$ cat config.mk
export PLATFORM = asap7
export DESIGN_NAME = intr_gen
export DESIGN_NICKNAME = d
export VERILOG_FILES = /design/src/rtl/intr_gen.sv
export SDC_FILE = /design/constraint.sdc
export NUM_CORES = 1
export LEC_CHECK = 0
export ABC_AREA = 1
export BUFFER_PORTS_ARGS = -buffer_cell BUFx2_ASAP7_75t_R
export CAP_MARGIN = 0
export CORE_ASPECT_RATIO = 1.2
export CORE_UTILIZATION = 30
export CORNER = WC
export CTS_CLUSTER_DIAMETER = 8
export DETAILED_ROUTE_END_ITERATION = 6
export GPL_ROUTABILITY_DRIVEN = 0
export GPL_TIMING_DRIVEN = 0
export SYNTH_ARGS = -nofsm -noshare
export SYNTH_HDL_FRONTEND = slang
export SYNTH_SLANG_ARGS = --single-unit
$ cat constraint.sdc
# times in ps, capacitances in fF
create_clock -name i_clk -period 400 [get_ports i_clk]
set_input_delay 80 -clock i_clk [delete_from_list [all_inputs] [get_ports i_clk]]
set_output_delay 80 -clock i_clk [all_outputs]
set_load 0.5 [all_outputs]
$ cat src/rtl/intr_gen.sv
// intr_gen: interrupt generator between the register bank and the block's
// interrupt line.
//
// It holds the raw interrupt status (sticky, W1C, init-clear) and applies the
// mask, with NON_MASKABLE bits bypassing it. It then drives o_intr in one of
// two modes:
//   level (i_trig_type=0): registered OR of the masked status.
//   pulse (i_trig_type=1): a pulse of max(i_pulse_width,1) cycles on every
//                          rising edge of any masked status bit. Pulses are
//                          separated by at least one low cycle.
//
// Ports
//   i_clk, i_rst_n          clock, asynchronous active-low reset
//   i_intr_src[INTR_NUM]    per-source event strobes
//   i_msk[INTR_NUM]         mask, 1 = masked
//   i_clr_vld, i_clr        write-1-to-clear strobe and data
//   i_init_clr              init-clear strobe (acts on INIT_CLR bits)
//   i_trig_type             0 = level, 1 = pulse
//   i_pulse_width           pulse length in cycles (0 behaves as 1)
//   o_raw_stat              raw status register
//   o_intr_stat             masked status (combinational)
//   o_intr                  registered interrupt line
module intr_gen #(
  parameter int                  INTR_NUM       = 2,
  parameter int                  PULSE_WIDTH_BW = 8,
  parameter logic [INTR_NUM-1:0] NON_MASKABLE   = 'b01,
  parameter logic [INTR_NUM-1:0] INIT_CLR       = 'b01
) (
  input  logic                      i_clk,
  input  logic                      i_rst_n,
  input  logic [INTR_NUM-1:0]       i_intr_src,
  input  logic [INTR_NUM-1:0]       i_msk,
  input  logic                      i_clr_vld,
  input  logic [INTR_NUM-1:0]       i_clr,
  input  logic                      i_init_clr,
  input  logic                      i_trig_type,
  input  logic [PULSE_WIDTH_BW-1:0] i_pulse_width,
  output logic [INTR_NUM-1:0]       o_raw_stat,
  output logic [INTR_NUM-1:0]       o_intr_stat,
  output logic                      o_intr
);

  typedef enum logic [1:0] {
    ST_IDLE  = 2'd0,
    ST_PULSE = 2'd1,
    ST_GAP   = 2'd2
  } state_t;

  localparam logic [PULSE_WIDTH_BW-1:0] CNT_ONE = PULSE_WIDTH_BW'(1);

  logic [INTR_NUM-1:0]       raw_q, raw_d;
  logic [INTR_NUM-1:0]       stat_q, stat_d;
  logic [INTR_NUM-1:0]       clr_eff;
  logic [INTR_NUM-1:0]       intr_stat;
  logic                      trig_type_q, trig_type_d;
  logic                      intr_q, intr_d;
  logic                      pend_q, pend_d;
  logic [PULSE_WIDTH_BW-1:0] cnt_q, cnt_d;
  logic [PULSE_WIDTH_BW-1:0] cnt_load;
  state_t                    state_q, state_d;
  logic                      trig;
  logic                      type_chg;

  // Raw status: a set in the same cycle as a clear wins because the source
  // term is OR-ed in after the clear is applied.
  always_comb begin
    clr_eff = (i_clr_vld ? i_clr : '0) | (i_init_clr ? INIT_CLR : '0);
    raw_d   = i_intr_src | (raw_q & ~clr_eff);
  end

  assign intr_stat = raw_q & (~i_msk | NON_MASKABLE);

  // A trigger is any masked-status bit rising. An unmask of a pending bit
  // appears here as a rise too, so it needs no separate term.
  always_comb begin
    stat_d      = intr_stat;
    trig_type_d = i_trig_type;
    trig        = |(intr_stat & ~stat_q);
    type_chg    = i_trig_type ^ trig_type_q;
    cnt_load    = (i_pulse_width == '0) ? '0 : (i_pulse_width - CNT_ONE);
  end

  // Pulse FSM. While in level mode it is held idle. A mode change forces it
  // idle so the new mode starts from a clean state.
  always_comb begin
    state_d = state_q;
    cnt_d   = cnt_q;
    pend_d  = pend_q;
    if (type_chg || !i_trig_type) begin
      state_d = ST_IDLE;
      cnt_d   = '0;
      pend_d  = 1'b0;
    end else begin
      unique case (state_q)
        ST_IDLE: begin
          if (trig) begin
            state_d = ST_PULSE;
            cnt_d   = cnt_load;
          end
        end
        ST_PULSE: begin
          // Triggers during a pulse are remembered, not used to stretch it.
          if (trig) begin
            pend_d = 1'b1;
          end
          if (cnt_q == '0) begin
            state_d = ST_GAP;
          end else begin
            cnt_d = cnt_q - CNT_ONE;
          end
        end
        ST_GAP: begin
          if (pend_q || trig) begin
            pend_d  = 1'b0;
            cnt_d   = cnt_load;
            state_d = ST_PULSE;
          end else begin
            state_d = ST_IDLE;
          end
        end
        default: begin
          state_d = ST_IDLE;
          cnt_d   = '0;
          pend_d  = 1'b0;
        end
      endcase
    end
  end

  // The line is registered in both modes. In pulse mode it reflects the state
  // being entered, so it goes high the cycle after the trigger.
  always_comb begin
    if (i_trig_type) begin
      intr_d = (state_d == ST_PULSE);
    end else begin
      intr_d = |intr_stat;
    end
  end

  always_ff @(posedge i_clk or negedge i_rst_n) begin
    if (!i_rst_n) begin
      raw_q       <= '0;
      stat_q      <= '0;
      trig_type_q <= 1'b0;
      intr_q      <= 1'b0;
      pend_q      <= 1'b0;
      cnt_q       <= '0;
      state_q     <= ST_IDLE;
    end else begin
      raw_q       <= raw_d;
      stat_q      <= stat_d;
      trig_type_q <= trig_type_d;
      intr_q      <= intr_d;
      pend_q      <= pend_d;
      cnt_q       <= cnt_d;
      state_q     <= state_d;
    end
  end

  assign o_raw_stat  = raw_q;
  assign o_intr_stat = intr_stat;
  assign o_intr      = intr_q;

endmodule

==> results of run 1 <==
-- cells in the final DEF (no fill, tap or decap), types with 4 or more instances in the layout --
master and count:
NAND2x1 8, OAI21x1 18, NOR2x1 10, NAND2x2 12, INVx1 20, XNOR2x2 4, AO21x1 7, TIEHIx1 17
AND2x2 4, AOI21x1 12, NAND3x2 4, DFFASRHQNx1 17, BUFx2 33
-- registers in the layout, summed over array words and instances, names as in the netlist --
register	flops
trig_type_q	1
cnt_q	8
state_q	2
o_intr	1
stat_q	2
pend_q	1
o_raw_stat	2
-- routing by layer --
metal / vias to the layer above / global-route usage / wire [um]
M7: - / 0 / 0
M6: 0 / 0 / 0
M2: 678 / 0.0764 / 117
M3: 43 / 0.0895 / 166
M5: 0 / 0.00980 / 6
M4: 12 / 0.0177 / 23
M1: 520 / - / -
-- cell families (layout without fill, tap and decap cells) --
family | count (synthesis) | after routing
buf+inv | 28 | 60
other cells | 1 | 17
flops | 17 | 17
compound gates | 42 | 42
xor+xnor | 5 | 5
simple gates | 47 | 47
-- critical path: cells and delay by family, from the launching register on --
kind            cells  cell delay (ps)
compound gates      1               24
buf+inv             1               32
flops               1              124
simple gates        5              169
-- final cells by class --
type	count	area, um^2
tie cells	17	0.744
flip-flops and latches	17	6.44
fillers	340	38.8
plain buffers	2	0.335
repair buffers	28	2.04
inverters	26	1.31
clock buffers	4	0.292
well taps	64	1.87
multi-input cells	94	11.6
-- worst max-delay path by stage --
stage               end  slack (ps)  depth (start not counted)
6_report       cnt_q[2]          24                          7
3_3_place_gp   cnt_q[0]           4                          8
3_5_place_dp   cnt_q[0]           4                          8
2_1_floorplan  cnt_q[7]          34                          8
5_1_grt        cnt_q[7]           9                          7
4_1_cts        cnt_q[0]           5                          8
-- per-stage QoR --
stage | cells | worst slack [ps] | power (mW) | instance area, um^2 | util
after floorplan | 156 | 33.7 | 0.0632 | 20.3 | -
after global placement | 242 | 3.65 | 0.0708 | 23.8 | 0.375
after CTS | 247 | 4.53 | 0.0914 | 24.1 | 0.380
after detailed placement | 242 | 3.50 | 0.0709 | 23.8 | 0.375
final | 252 | 23.9 | 0.0906 | 24.6 | 0.388
after global routing | 252 | 8.64 | 0.0950 | 24.6 | 0.388
-- where the power goes --
| part | leakage (nW) | switching (mW) | internal, mW |
|---|---|---|---|
| sequential | 36.8 | 0.00297 | 0.0307 |
| clock | 3.77 | 0.0119 | 0.00792 |
| combinational | 191 | 0.0222 | 0.0146 |
| total | 232 | 0.0371 | 0.0532 |
-- what timing repair did --
item                                    in CTS  in global routing
endpoints found under the setup margin       5                  8
pin swaps                                    0                  3
endpoints found under the hold margin        0                  0
setup buffers                                1                  5
resized for setup                            0                  1
==> qor.tcl, run 1 <==
set qor(worstPathCellList) {NAND3x2 > INVx4 > NAND2x2 > NOR2x2 > NAND2x2 > NAND3x2 > OAI21x1}
set qor(clk_latency_worst_skew_pair_ps) 64
set qor(viasPerCell) 4.97
set qor(route.vias.total) 1253
set qor(lkg_pwr_nw) 232
set qor(yosys-top-cells-area) {DFFASRHQNx1, OAI21x1, NAND2x2, AOI21x1, INVx1}
set qor(floorplan.die.height_um) 10.9
set qor(final_period_minus_worst_setup_slack_ps) 376
set qor(cts.path.max_buffers) 2
set qor(worst_hold_slack_ps) 16.5
set qor(worstSetupStartpointType) {register}
set qor(clock_sink_count) 17
set qor(boundaryPins) 24
set qor(synthSimpleGateAreaFrac) 0.302
set qor(worst_ep_arrival_time_ps) 416
set qor(layout-drive-gt1-share) 0.383
set qor(worst_ep_required_time_ps) 440
set qor(yosys.area.top_type) {DFFASRHQNx1}
set qor(clock-root-buffer) {BUFx2}
set qor(cts_tree) {done}
set qor(cts_hold_repair.buffers) 0
set qor(worstHoldStart) {i_trig_type}
set qor(final_nets) 208
set qor(route.detailed.drc) 0
set qor(register_clock_pin_slew_on_the_reported_worst_setup_and_hold_paths_ps) 46
set qor(synthTopCellsByCount) {INVx1, OAI21x1, DFFASRHQNx1, AOI21x1, NAND2x2}
set qor(synth_ff_type) {DFFASRHQNx1}
set qor(dp.final_hpwl_um) 268
set qor(r2r_end) {cnt_q[2]}
set qor(rows) 32
set qor(rr_startpoint) {cnt_q[1]}
set qor(drt_first_pass_iters) 2
set qor(worstRegToRegCells) 7
set qor(floorplan.initialDensity) 0.309
set qor(via_count_of_the_first_global_routing_pass) 1221
set qor(yosys.area_share.xor_xnor) 0.0409
set qor(final-hold-violation-count) 0
set qor(die_width_um) 9.38
set qor(drt_first_iter_violations) 11
set qor(global_route.overflow_total) 0
set qor(setup_tns_ps) 0
set qor(routed_wl_um) 314
set qor(synth_comb_area_leader) {simple AND/OR/NAND/NOR gates}
set qor(grt_setup_unrepaired) {no}
set qor(cp_max_fo) 6
set qor(fin_skew_ps) 5.38
set qor(min_delay_worst_endpoint) {trig_type_q}
set qor(synth_compound_gate_area_share) 0.242
set qor(post-synth-top-area-fraction) 0.329
set qor(run_status) {finished, final reports clean}
set qor(peak_supply_drop_mv) 0.858
set qor(grt_start_max_net_pins) 18
set qor(slew_headroom) 0.633
set qor(worstSetupEndpointType) {register}
set qor(fin_crit_sh) 0.940
set qor(syn_area_um2) 19.6
set qor(min-delay-path-class) {in2reg}
set qor(setup_viol_count_final) 0
set qor(synthAdderAreaFrac) 0
set qor(post_synth_inst_count) 140
set qor(maxCapViolCount) 0
set qor(power_density_over_the_cells_nw_per_um2) 3680
set qor(timing.fmax_ghz) 2.66
set qor(synthMostInstantiatedCell) {INVx1}
set qor(area_growth_syn_to_layout_pct) 25.7
set qor(routed_wire_length_per_instance_um) 1.25
set qor(io_buffers) 22
set qor(yosysSeqAreaShare) 0.329
set qor(grt_pass1_wl_um) 535
set qor(syn-mean-instance-area_um2) 0.140
set qor(slew_violations) 0
set qor(tritoncts.num_buffers) 3
set qor(grt_util_all_layers) 0.0402
set qor(h-tree-depth) 1
set qor(synth-warning-count) 1
set qor(antenna_cell_count) 0
set qor(postSynth.asyncResetShare) 1.00
set qor(fp.coreArea_um2) 63.5
set qor(holdPathStages) 1
set qor(die_area_um2) 102
set qor(synth.lib_cells_used.distinct) 26
set qor(postSynthRegisterBits) 17
set qor(setup.reg_to_reg.worst_slack_ps) 24
set qor(ant_nets) 0
set qor(critPathSlowestCell) {DFFASRHQNx1}
set qor(max_slew.worst_pin.slew_ps) 117
set qor(setup.worst_path.class) {reg2reg}
set qor(worstSetupStartpoint) {cnt_q[1]}
set qor(critical-path-max-stage-delay_ps) 124
(Power assumes the default switching activity.)
==> run 2, diff against run 1 <==
Settings changed: CELL_PAD_IN_SITES_DETAIL_PLACEMENT set to 0, CELL_PAD_IN_SITES_GLOBAL_PLACEMENT set to 1, PLACE_DENSITY_LB_ADDON set to 0.1.
==> run 2 against run 1 <==
Effect of this change: via count increased by 3.6%; total power grew 2.3%; setup slack improved by 5.1 ps; routed wire length rose by 12%; combinational power up 2%; utilization decreased by 0.092 points; clock power is 6% higher; sequential cell count unchanged; clock-buffer cell count unchanged; critical path type unchanged.
==> qor.tcl, run 2 (synthesis gave the netlist of run 1 again) <==
set qor(run_status) {finished, final reports clean} ;# unchanged
set qor(worst_hold_slack_ps) 12.5 ;# was 16.5 ps
set qor(route.vias.total) 1298 ;# was 1253
set qor(largest_register_ffs) 8 ;# unchanged
set qor(route.detailed.drc) 0 ;# unchanged
set qor(lkg_pwr_nw) 231 ;# was 232 nW
set qor(mostFrequentLayoutCells) {BUFx2, INVx1, OAI21x1, DFFASRHQNx1, TIEHIx1} ;# unchanged
set qor(clock_sink_count) 17 ;# unchanged
set qor(final_design_area_no_fill_um2) 24.6 ;# about the same
set qor(slew_headroom) 0.626 ;# was 0.633
set qor(grt_pass1_wl_um) 603 ;# was 535 um
set qor(wirelength_m2_um) 129 ;# was 117 um
set qor(register_clock_pin_slew_on_the_reported_worst_setup_and_hold_paths_ps) 50 ;# was 46 ps
set qor(cts_tree) {done} ;# unchanged
set qor(floorplan.initialDensity) 0.309 ;# unchanged
set qor(power_density_over_the_cells_nw_per_um2) 3770 ;# was 3680 nW/um^2
set qor(tritoncts.num_buffers) 3 ;# unchanged
set qor(route.m4.wl_um) 16 ;# was 23 um
set qor(min-delay-path-class) {in2reg} ;# unchanged
set qor(setup.worst_path.class) {reg2reg} ;# unchanged
set qor(h-tree-depth) 1 ;# unchanged
set qor(clk_latency_worst_skew_pair_ps) 67 ;# was 64 ps
set qor(io_buffers) 22 ;# unchanged
set qor(fin_crit_sh) 0.927 ;# was 0.940
set qor(rows) 32 ;# unchanged
set qor(peak_supply_drop_mv) 0.828 ;# was 0.858 mV
set qor(grt_setup_unrepaired) {no} ;# unchanged
set qor(layout-drive-gt1-share) 0.381 ;# was 0.383
set qor(boundaryPins) 24 ;# unchanged
set qor(setup_slack_placement_ps) 1.90 ;# was 3.50 ps
set qor(total_power_mw) 0.0927 ;# was 0.0906 mW
set qor(post-route-util) 0.387 ;# was 0.388
set qor(most_common_cell_after_layout_fill_and_taps_aside) {BUFx2} ;# unchanged
set qor(worstSetupEndpointType) {register} ;# unchanged
set qor(final_nets) 209 ;# was 208
set qor(final_period_minus_worst_setup_slack_ps) 371 ;# was 376 ps
set qor(area_growth_syn_to_layout_pct) 25.4 ;# was 25.7%
set qor(final-hold-violation-count) 0 ;# unchanged
set qor(routed_wire_length_per_instance_um) 1.40 ;# was 1.25 um
set qor(floorplan.die.height_um) 10.9 ;# unchanged
set qor(cp_max_fo) 6 ;# unchanged
set qor(setup_tns_ps) 0 ;# unchanged
set qor(holdPathStages) 1 ;# unchanged
set qor(worstHoldStart) {i_trig_type} ;# unchanged
set qor(drt_first_iter_violations) 3 ;# was 11
set qor(setup.reg_to_reg.worst_slack_ps) 29 ;# was 24 ps
set qor(die_width_um) 9.38 ;# unchanged
set qor(die_area_um2) 102 ;# unchanged
set qor(slew_violations) 0 ;# unchanged
set qor(top_signal_layer_used) {M5} ;# unchanged
set qor(fin_skew_ps) 5.97 ;# was 5.38 ps
set qor(worst_ep_required_time_ps) 439 ;# was 440 ps
set qor(fp.coreArea_um2) 63.5 ;# unchanged
set qor(rr_startpoint) {state_q[0]} ;# was cnt_q[1]
set qor(viasPerCell) 5.13 ;# was 4.97
set qor(routed_wl_um) 353 ;# was 314 um
set qor(setup_viol_count_final) 0 ;# unchanged
set qor(min_delay_worst_endpoint) {trig_type_q} ;# unchanged
set qor(wl_m3_um) 190 ;# was 166 um
set qor(timing.fmax_ghz) 2.70 ;# was 2.66 GHz
set qor(grt_start_max_net_pins) 18 ;# unchanged
set qor(maxCapViolCount) 0 ;# unchanged
set qor(drt_first_pass_iters) 2 ;# unchanged
set qor(grt_util_all_layers) 0.0461 ;# was 0.0402
set qor(cts_resized) 0 ;# unchanged
set qor(antenna_cell_count) 0 ;# unchanged
set qor(clock-root-buffer) {BUFx2} ;# unchanged
set qor(r2r_end) {cnt_q[5]} ;# was cnt_q[2]
set qor(worstSetupStartpointType) {register} ;# unchanged
set qor(final_cell_count_no_fill) 253 ;# was 252
set qor(placed_cell_area_um2) 23.8 ;# unchanged
set qor(via_count_of_the_first_global_routing_pass) 1331 ;# was 1221
set qor(global_route.overflow_total) 0 ;# unchanged
set qor(max_slew.worst_pin.slew_ps) 120 ;# was 117 ps
set qor(largest_register) {cnt_q} ;# unchanged
set qor(ant_nets) 0 ;# unchanged
set qor(place_inst) 242 ;# unchanged
set qor(cts.path.max_buffers) 2 ;# unchanged
set qor(finalWorstSetupSlack_ps) 29.0 ;# was 23.9 ps
set qor(dp.final_hpwl_um) 291 ;# was 268 um
set qor(worst_ep_arrival_time_ps) 410 ;# was 416 ps
set qor(worstRegToRegCells) 8 ;# was 7
run 2: worst max path at each step:
stage | from | cells after the start | end | slack, ps
final | state_q[0] | 8 | cnt_q[5] | 29
after global routing | state_q[0] | 8 | cnt_q[7] | 13
after detailed placement | cnt_q[0] | 7 | cnt_q[5] | 2
after global placement | state_q[0] | 8 | cnt_q[5] | 2
after CTS | state_q[0] | 8 | cnt_q[5] | 1
after floorplan | state_q[0] | 8 | cnt_q[7] | 34
run 2: worst max-delay path: stages (launching register included):
cell,delay (ps)
DFFASRHQNx1,113
INVx4,30
NAND2x2,39
NOR2x2,35
INVx4,18
NOR2x2,21
NAND2x2,21
NAND3x1,37
OAI21x1,25
run 2: layer usage:
layer | GRT usage | vias up
M7 | 0 | -
M6 | 0 | 0
M5 | 0.0159 | 0
M4 | 0.0153 | 15
M3 | 0.0985 | 46
M2 | 0.0933 | 714
M1 | - | 523
run 2: cell type report:
class	count	area (um^2)
multi-input cells	94	11.5
fillers	345	38.9
flip-flops and latches	17	6.44
clock buffers	4	0.292
repair buffers	29	2.11
plain buffers	2	0.335
well taps	64	1.87
inverters	26	1.31
tie cells	17	0.744
run 2: repair_timing:
item                       4_1_cts  5_1_grt
pin swaps                        0        3
setup buffers                    2        5
hold buffers                     0        0
setup endpoints to repair        4        8
run 2: power by group:
group / total [mW] / switching (mW) / internal, mW
Combinational: 0.0380 / 0.0227 / 0.0152
Clock: 0.0210 / 0.0131 / 0.00793
Sequential: 0.0337 / 0.00293 / 0.0307
Total: 0.0927 / 0.0387 / 0.0538
==> run 3, diff against run 2 <==
Settings changed: BUFFER_PORTS_ARGS -buffer_cell BUFx2_ASAP7_75t_R to -buffer_cell BUFx4_ASAP7_75t_R.
Clock period 400 ps to 460 ps, I/O delays scaled along.
==> run 3 against run 2 <==
Effect of this change: clock-buffer cell count did not move; routed wire length down 3.1%; clock power down 14%; sequential cell count stayed put; fmax shrank 8.7%; die area did not move; utilization is 0.21 points higher; first-iteration DRC count increased by 100%; global-route usage hardly changed; total power shrank 13%; setup slack improved by 25 ps; largest power group unchanged.
==> qor.tcl, run 3 (synthesis gave the netlist of run 1 again) <==
set qor(cts_hold_repair.buffers) 0 ;# unchanged
set qor(boundaryPins) 24 ;# unchanged
set qor(setup_tns_ps) 0 ;# unchanged
set qor(grt_util_all_layers) 0.0463 ;# was 0.0461
set qor(final_nets) 202 ;# was 209
set qor(worstPathCellList) {INVx4 > NAND2x2 > NOR2x2 > INVx4 > OAI21x1 > BUFx12f > NAND2x2 > OAI21x1} ;# was INVx4 > NAND2x2 > NOR2x2 > INVx4 > NOR2x2 > NAND2x2 > NAND3x1 > OAI21x1
set qor(global_route.usage.m4) 0.0137 ;# was 0.0153
set qor(routed_wl_um) 342 ;# was 353 um
set qor(grt_pass1_wl_um) 607 ;# was 603 um
set qor(m2_usage) 0.0982 ;# was 0.0933
set qor(via_count_of_the_first_global_routing_pass) 1318 ;# was 1331
set qor(cts.path.max_buffers) 2 ;# unchanged
set qor(gr-max-usage-layer) {M2} ;# was M3
set qor(clk_latency_worst_skew_pair_ps) 66 ;# was 67 ps
set qor(floorplan.initialDensity) 0.309 ;# unchanged
set qor(grt_setup_unrepaired) {no} ;# unchanged
set qor(power_density_over_the_cells_nw_per_um2) 3260 ;# was 3770 nW/um^2
set qor(critPathSlowestCell) {DFFASRHQNx1} ;# unchanged
set qor(placed_cell_area_um2) 24.4 ;# was 23.8 um^2
set qor(cts_resized) 0 ;# unchanged
set qor(final_period_minus_worst_setup_slack_ps) 406 ;# was 371 ps
set qor(ant_nets) 0 ;# unchanged
set qor(fin_crit_sh) 0.883 ;# was 0.927
set qor(grt.m3_usage) 0.0961 ;# was 0.0985
set qor(timing.critical_path.buf_inv) 3 ;# was 2
set qor(slew_violations) 0 ;# unchanged
set qor(run_status) {finished, final reports clean} ;# unchanged
set qor(layout-drive-gt1-share) 0.357 ;# was 0.381
set qor(tritoncts.num_buffers) 3 ;# unchanged
set qor(total_power_mw) 0.0805 ;# was 0.0927 mW
set qor(h-tree-depth) 1 ;# unchanged
set qor(setup_slack_placement_ps) 58.7 ;# was 1.90 ps
set qor(final-hold-violation-count) 0 ;# unchanged
set qor(mostFrequentLayoutCells) {BUFx4, INVx1, OAI21x1, DFFASRHQNx1, TIEHIx1} ;# was BUFx2, INVx1, OAI21x1, DFFASRHQNx1, TIEHIx1
set qor(rr_startpoint) {state_q[0]} ;# unchanged
set qor(critical-path-max-stage-delay_ps) 122 ;# was 113 ps
set qor(viasPerCell) 4.94 ;# was 5.13
set qor(rows) 32 ;# unchanged
set qor(fp.coreArea_um2) 63.5 ;# unchanged
set qor(floorplan.die.height_um) 10.9 ;# unchanged
set qor(antenna_cell_count) 0 ;# unchanged
set qor(routed_wire_length_per_instance_um) 1.39 ;# was 1.40 um
set qor(drt_first_pass_iters) 2 ;# unchanged
set qor(setup.worst_path.class) {reg2reg} ;# unchanged
set qor(global_route.overflow_total) 0 ;# unchanged
set qor(maxCapViolCount) 0 ;# unchanged
set qor(final_design_area_no_fill_um2) 24.7 ;# was 24.6 um^2
set qor(timing.fmax_ghz) 2.46 ;# was 2.70 GHz
set qor(worstRegToRegCells) 8 ;# unchanged
set qor(most_common_cell_after_layout_fill_and_taps_aside) {BUFx4} ;# was BUFx2
set qor(postCtsSetupRepairBufs) 0 ;# was 2
set qor(timing.critical_path.max_delay_family) {flip-flops} ;# was simple AND/OR/NAND/NOR gates
set qor(io_buffers) 22 ;# unchanged
set qor(worstSetupEndpointType) {register} ;# unchanged
set qor(dp.final_hpwl_um) 291 ;# about the same
set qor(cp_max_fo) 10 ;# was 6
set qor(setup_viol_count_final) 0 ;# unchanged
set qor(clock-root-buffer) {BUFx2} ;# unchanged
set qor(area_growth_syn_to_layout_pct) 26.0 ;# was 25.4%
set qor(r2r_end) {cnt_q[5]} ;# unchanged
set qor(setup.reg_to_reg.worst_slack_ps) 54 ;# was 29 ps
set qor(clock_sink_count) 17 ;# unchanged
set qor(fin_skew_ps) 5.66 ;# was 5.97 ps
set qor(register_clock_pin_slew_on_the_reported_worst_setup_and_hold_paths_ps) 49 ;# was 50 ps
set qor(slew_headroom) 0.704 ;# was 0.626
set qor(max_slew.worst_pin.slew_ps) 94.6 ;# was 120 ps
set qor(die_width_um) 9.38 ;# unchanged
set qor(min-delay-path-class) {in2async} ;# was in2reg
set qor(worst_ep_required_time_ps) 497 ;# was 439 ps
set qor(largest_register_ffs) 8 ;# unchanged
set qor(worstSetupStartpointType) {register} ;# unchanged
set qor(route.vias.total) 1215 ;# was 1298
set qor(peak_supply_drop_mv) 0.810 ;# was 0.828 mV
set qor(finalWorstSetupSlack_ps) 53.9 ;# was 29.0 ps
set qor(grt_start_max_net_pins) 18 ;# unchanged
set qor(route.detailed.drc) 0 ;# unchanged
set qor(worst_ep_arrival_time_ps) 443 ;# was 410 ps
set qor(drt_first_iter_violations) 6 ;# was 3
set qor(largest_register) {cnt_q} ;# unchanged
set qor(die_area_um2) 102 ;# unchanged
set qor(lkg_pwr_nw) 237 ;# was 231 nW
set qor(cts_tree) {done} ;# unchanged
[run 3: cell count changes in the layout (fill, tap and decap cells not counted)]
cell	change
BUFx2	-29
BUFx4	+22
[run 3: through the flow]
| step | hold slack [ps] | utilization | cells |
|---|---|---|---|
| finish | 24.0 | 0.389 | 246 |
| global placement | 87.1 | 0.385 | 242 |
| floorplan | 63.8 | - | 156 |
| CTS | 25.3 | 0.389 | 246 |
| global route | 21.3 | 0.389 | 246 |
| detailed placement | 87.9 | 0.385 | 242 |
[run 3: how the worst max path moves through the flow]
stage	startpoint	to	slack, ps	cells past startpoint
3_5_place_dp	state_q[0]	cnt_q[5]	59	8
3_3_place_gp	state_q[0]	cnt_q[5]	63	8
6_report	state_q[0]	cnt_q[5]	54	8
5_1_grt	state_q[0]	cnt_q[5]	37	8
2_1_floorplan	state_q[0]	cnt_q[7]	94	8
4_1_cts	state_q[0]	cnt_q[5]	53	8
[run 3: layout make-up]
| class | instances | area (um^2) |
|---|---|---|
| repair buffers | 22 | 2.25 |
| plain buffers | 2 | 0.335 |
| multi-input cells | 94 | 11.5 |
| fillers | 327 | 38.8 |
| clock buffers | 4 | 0.292 |
| tie cells | 17 | 0.744 |
| flip-flops and latches | 17 | 6.44 |
| inverters | 26 | 1.31 |
| well taps | 64 | 1.87 |
[run 3: per-layer routing]
layer	share of wire	routed length, um	vias to the layer above
M1	-	-	509
M2	0.37	127	654
M3	0.53	182	37
M4	0.044	15	15
M5	0.050	17	0
M6	0	0	0
M7	0	0	-
[run 3: power by group]
| part | switching, mW | internal (mW) | leakage (nW) | total, mW |
|---|---|---|---|---|
| clock | 0.0112 | 0.00690 | 3.77 | 0.0181 |
| combinational | 0.0191 | 0.0137 | 196 | 0.0330 |
| sequential | 0.00273 | 0.0267 | 36.8 | 0.0295 |
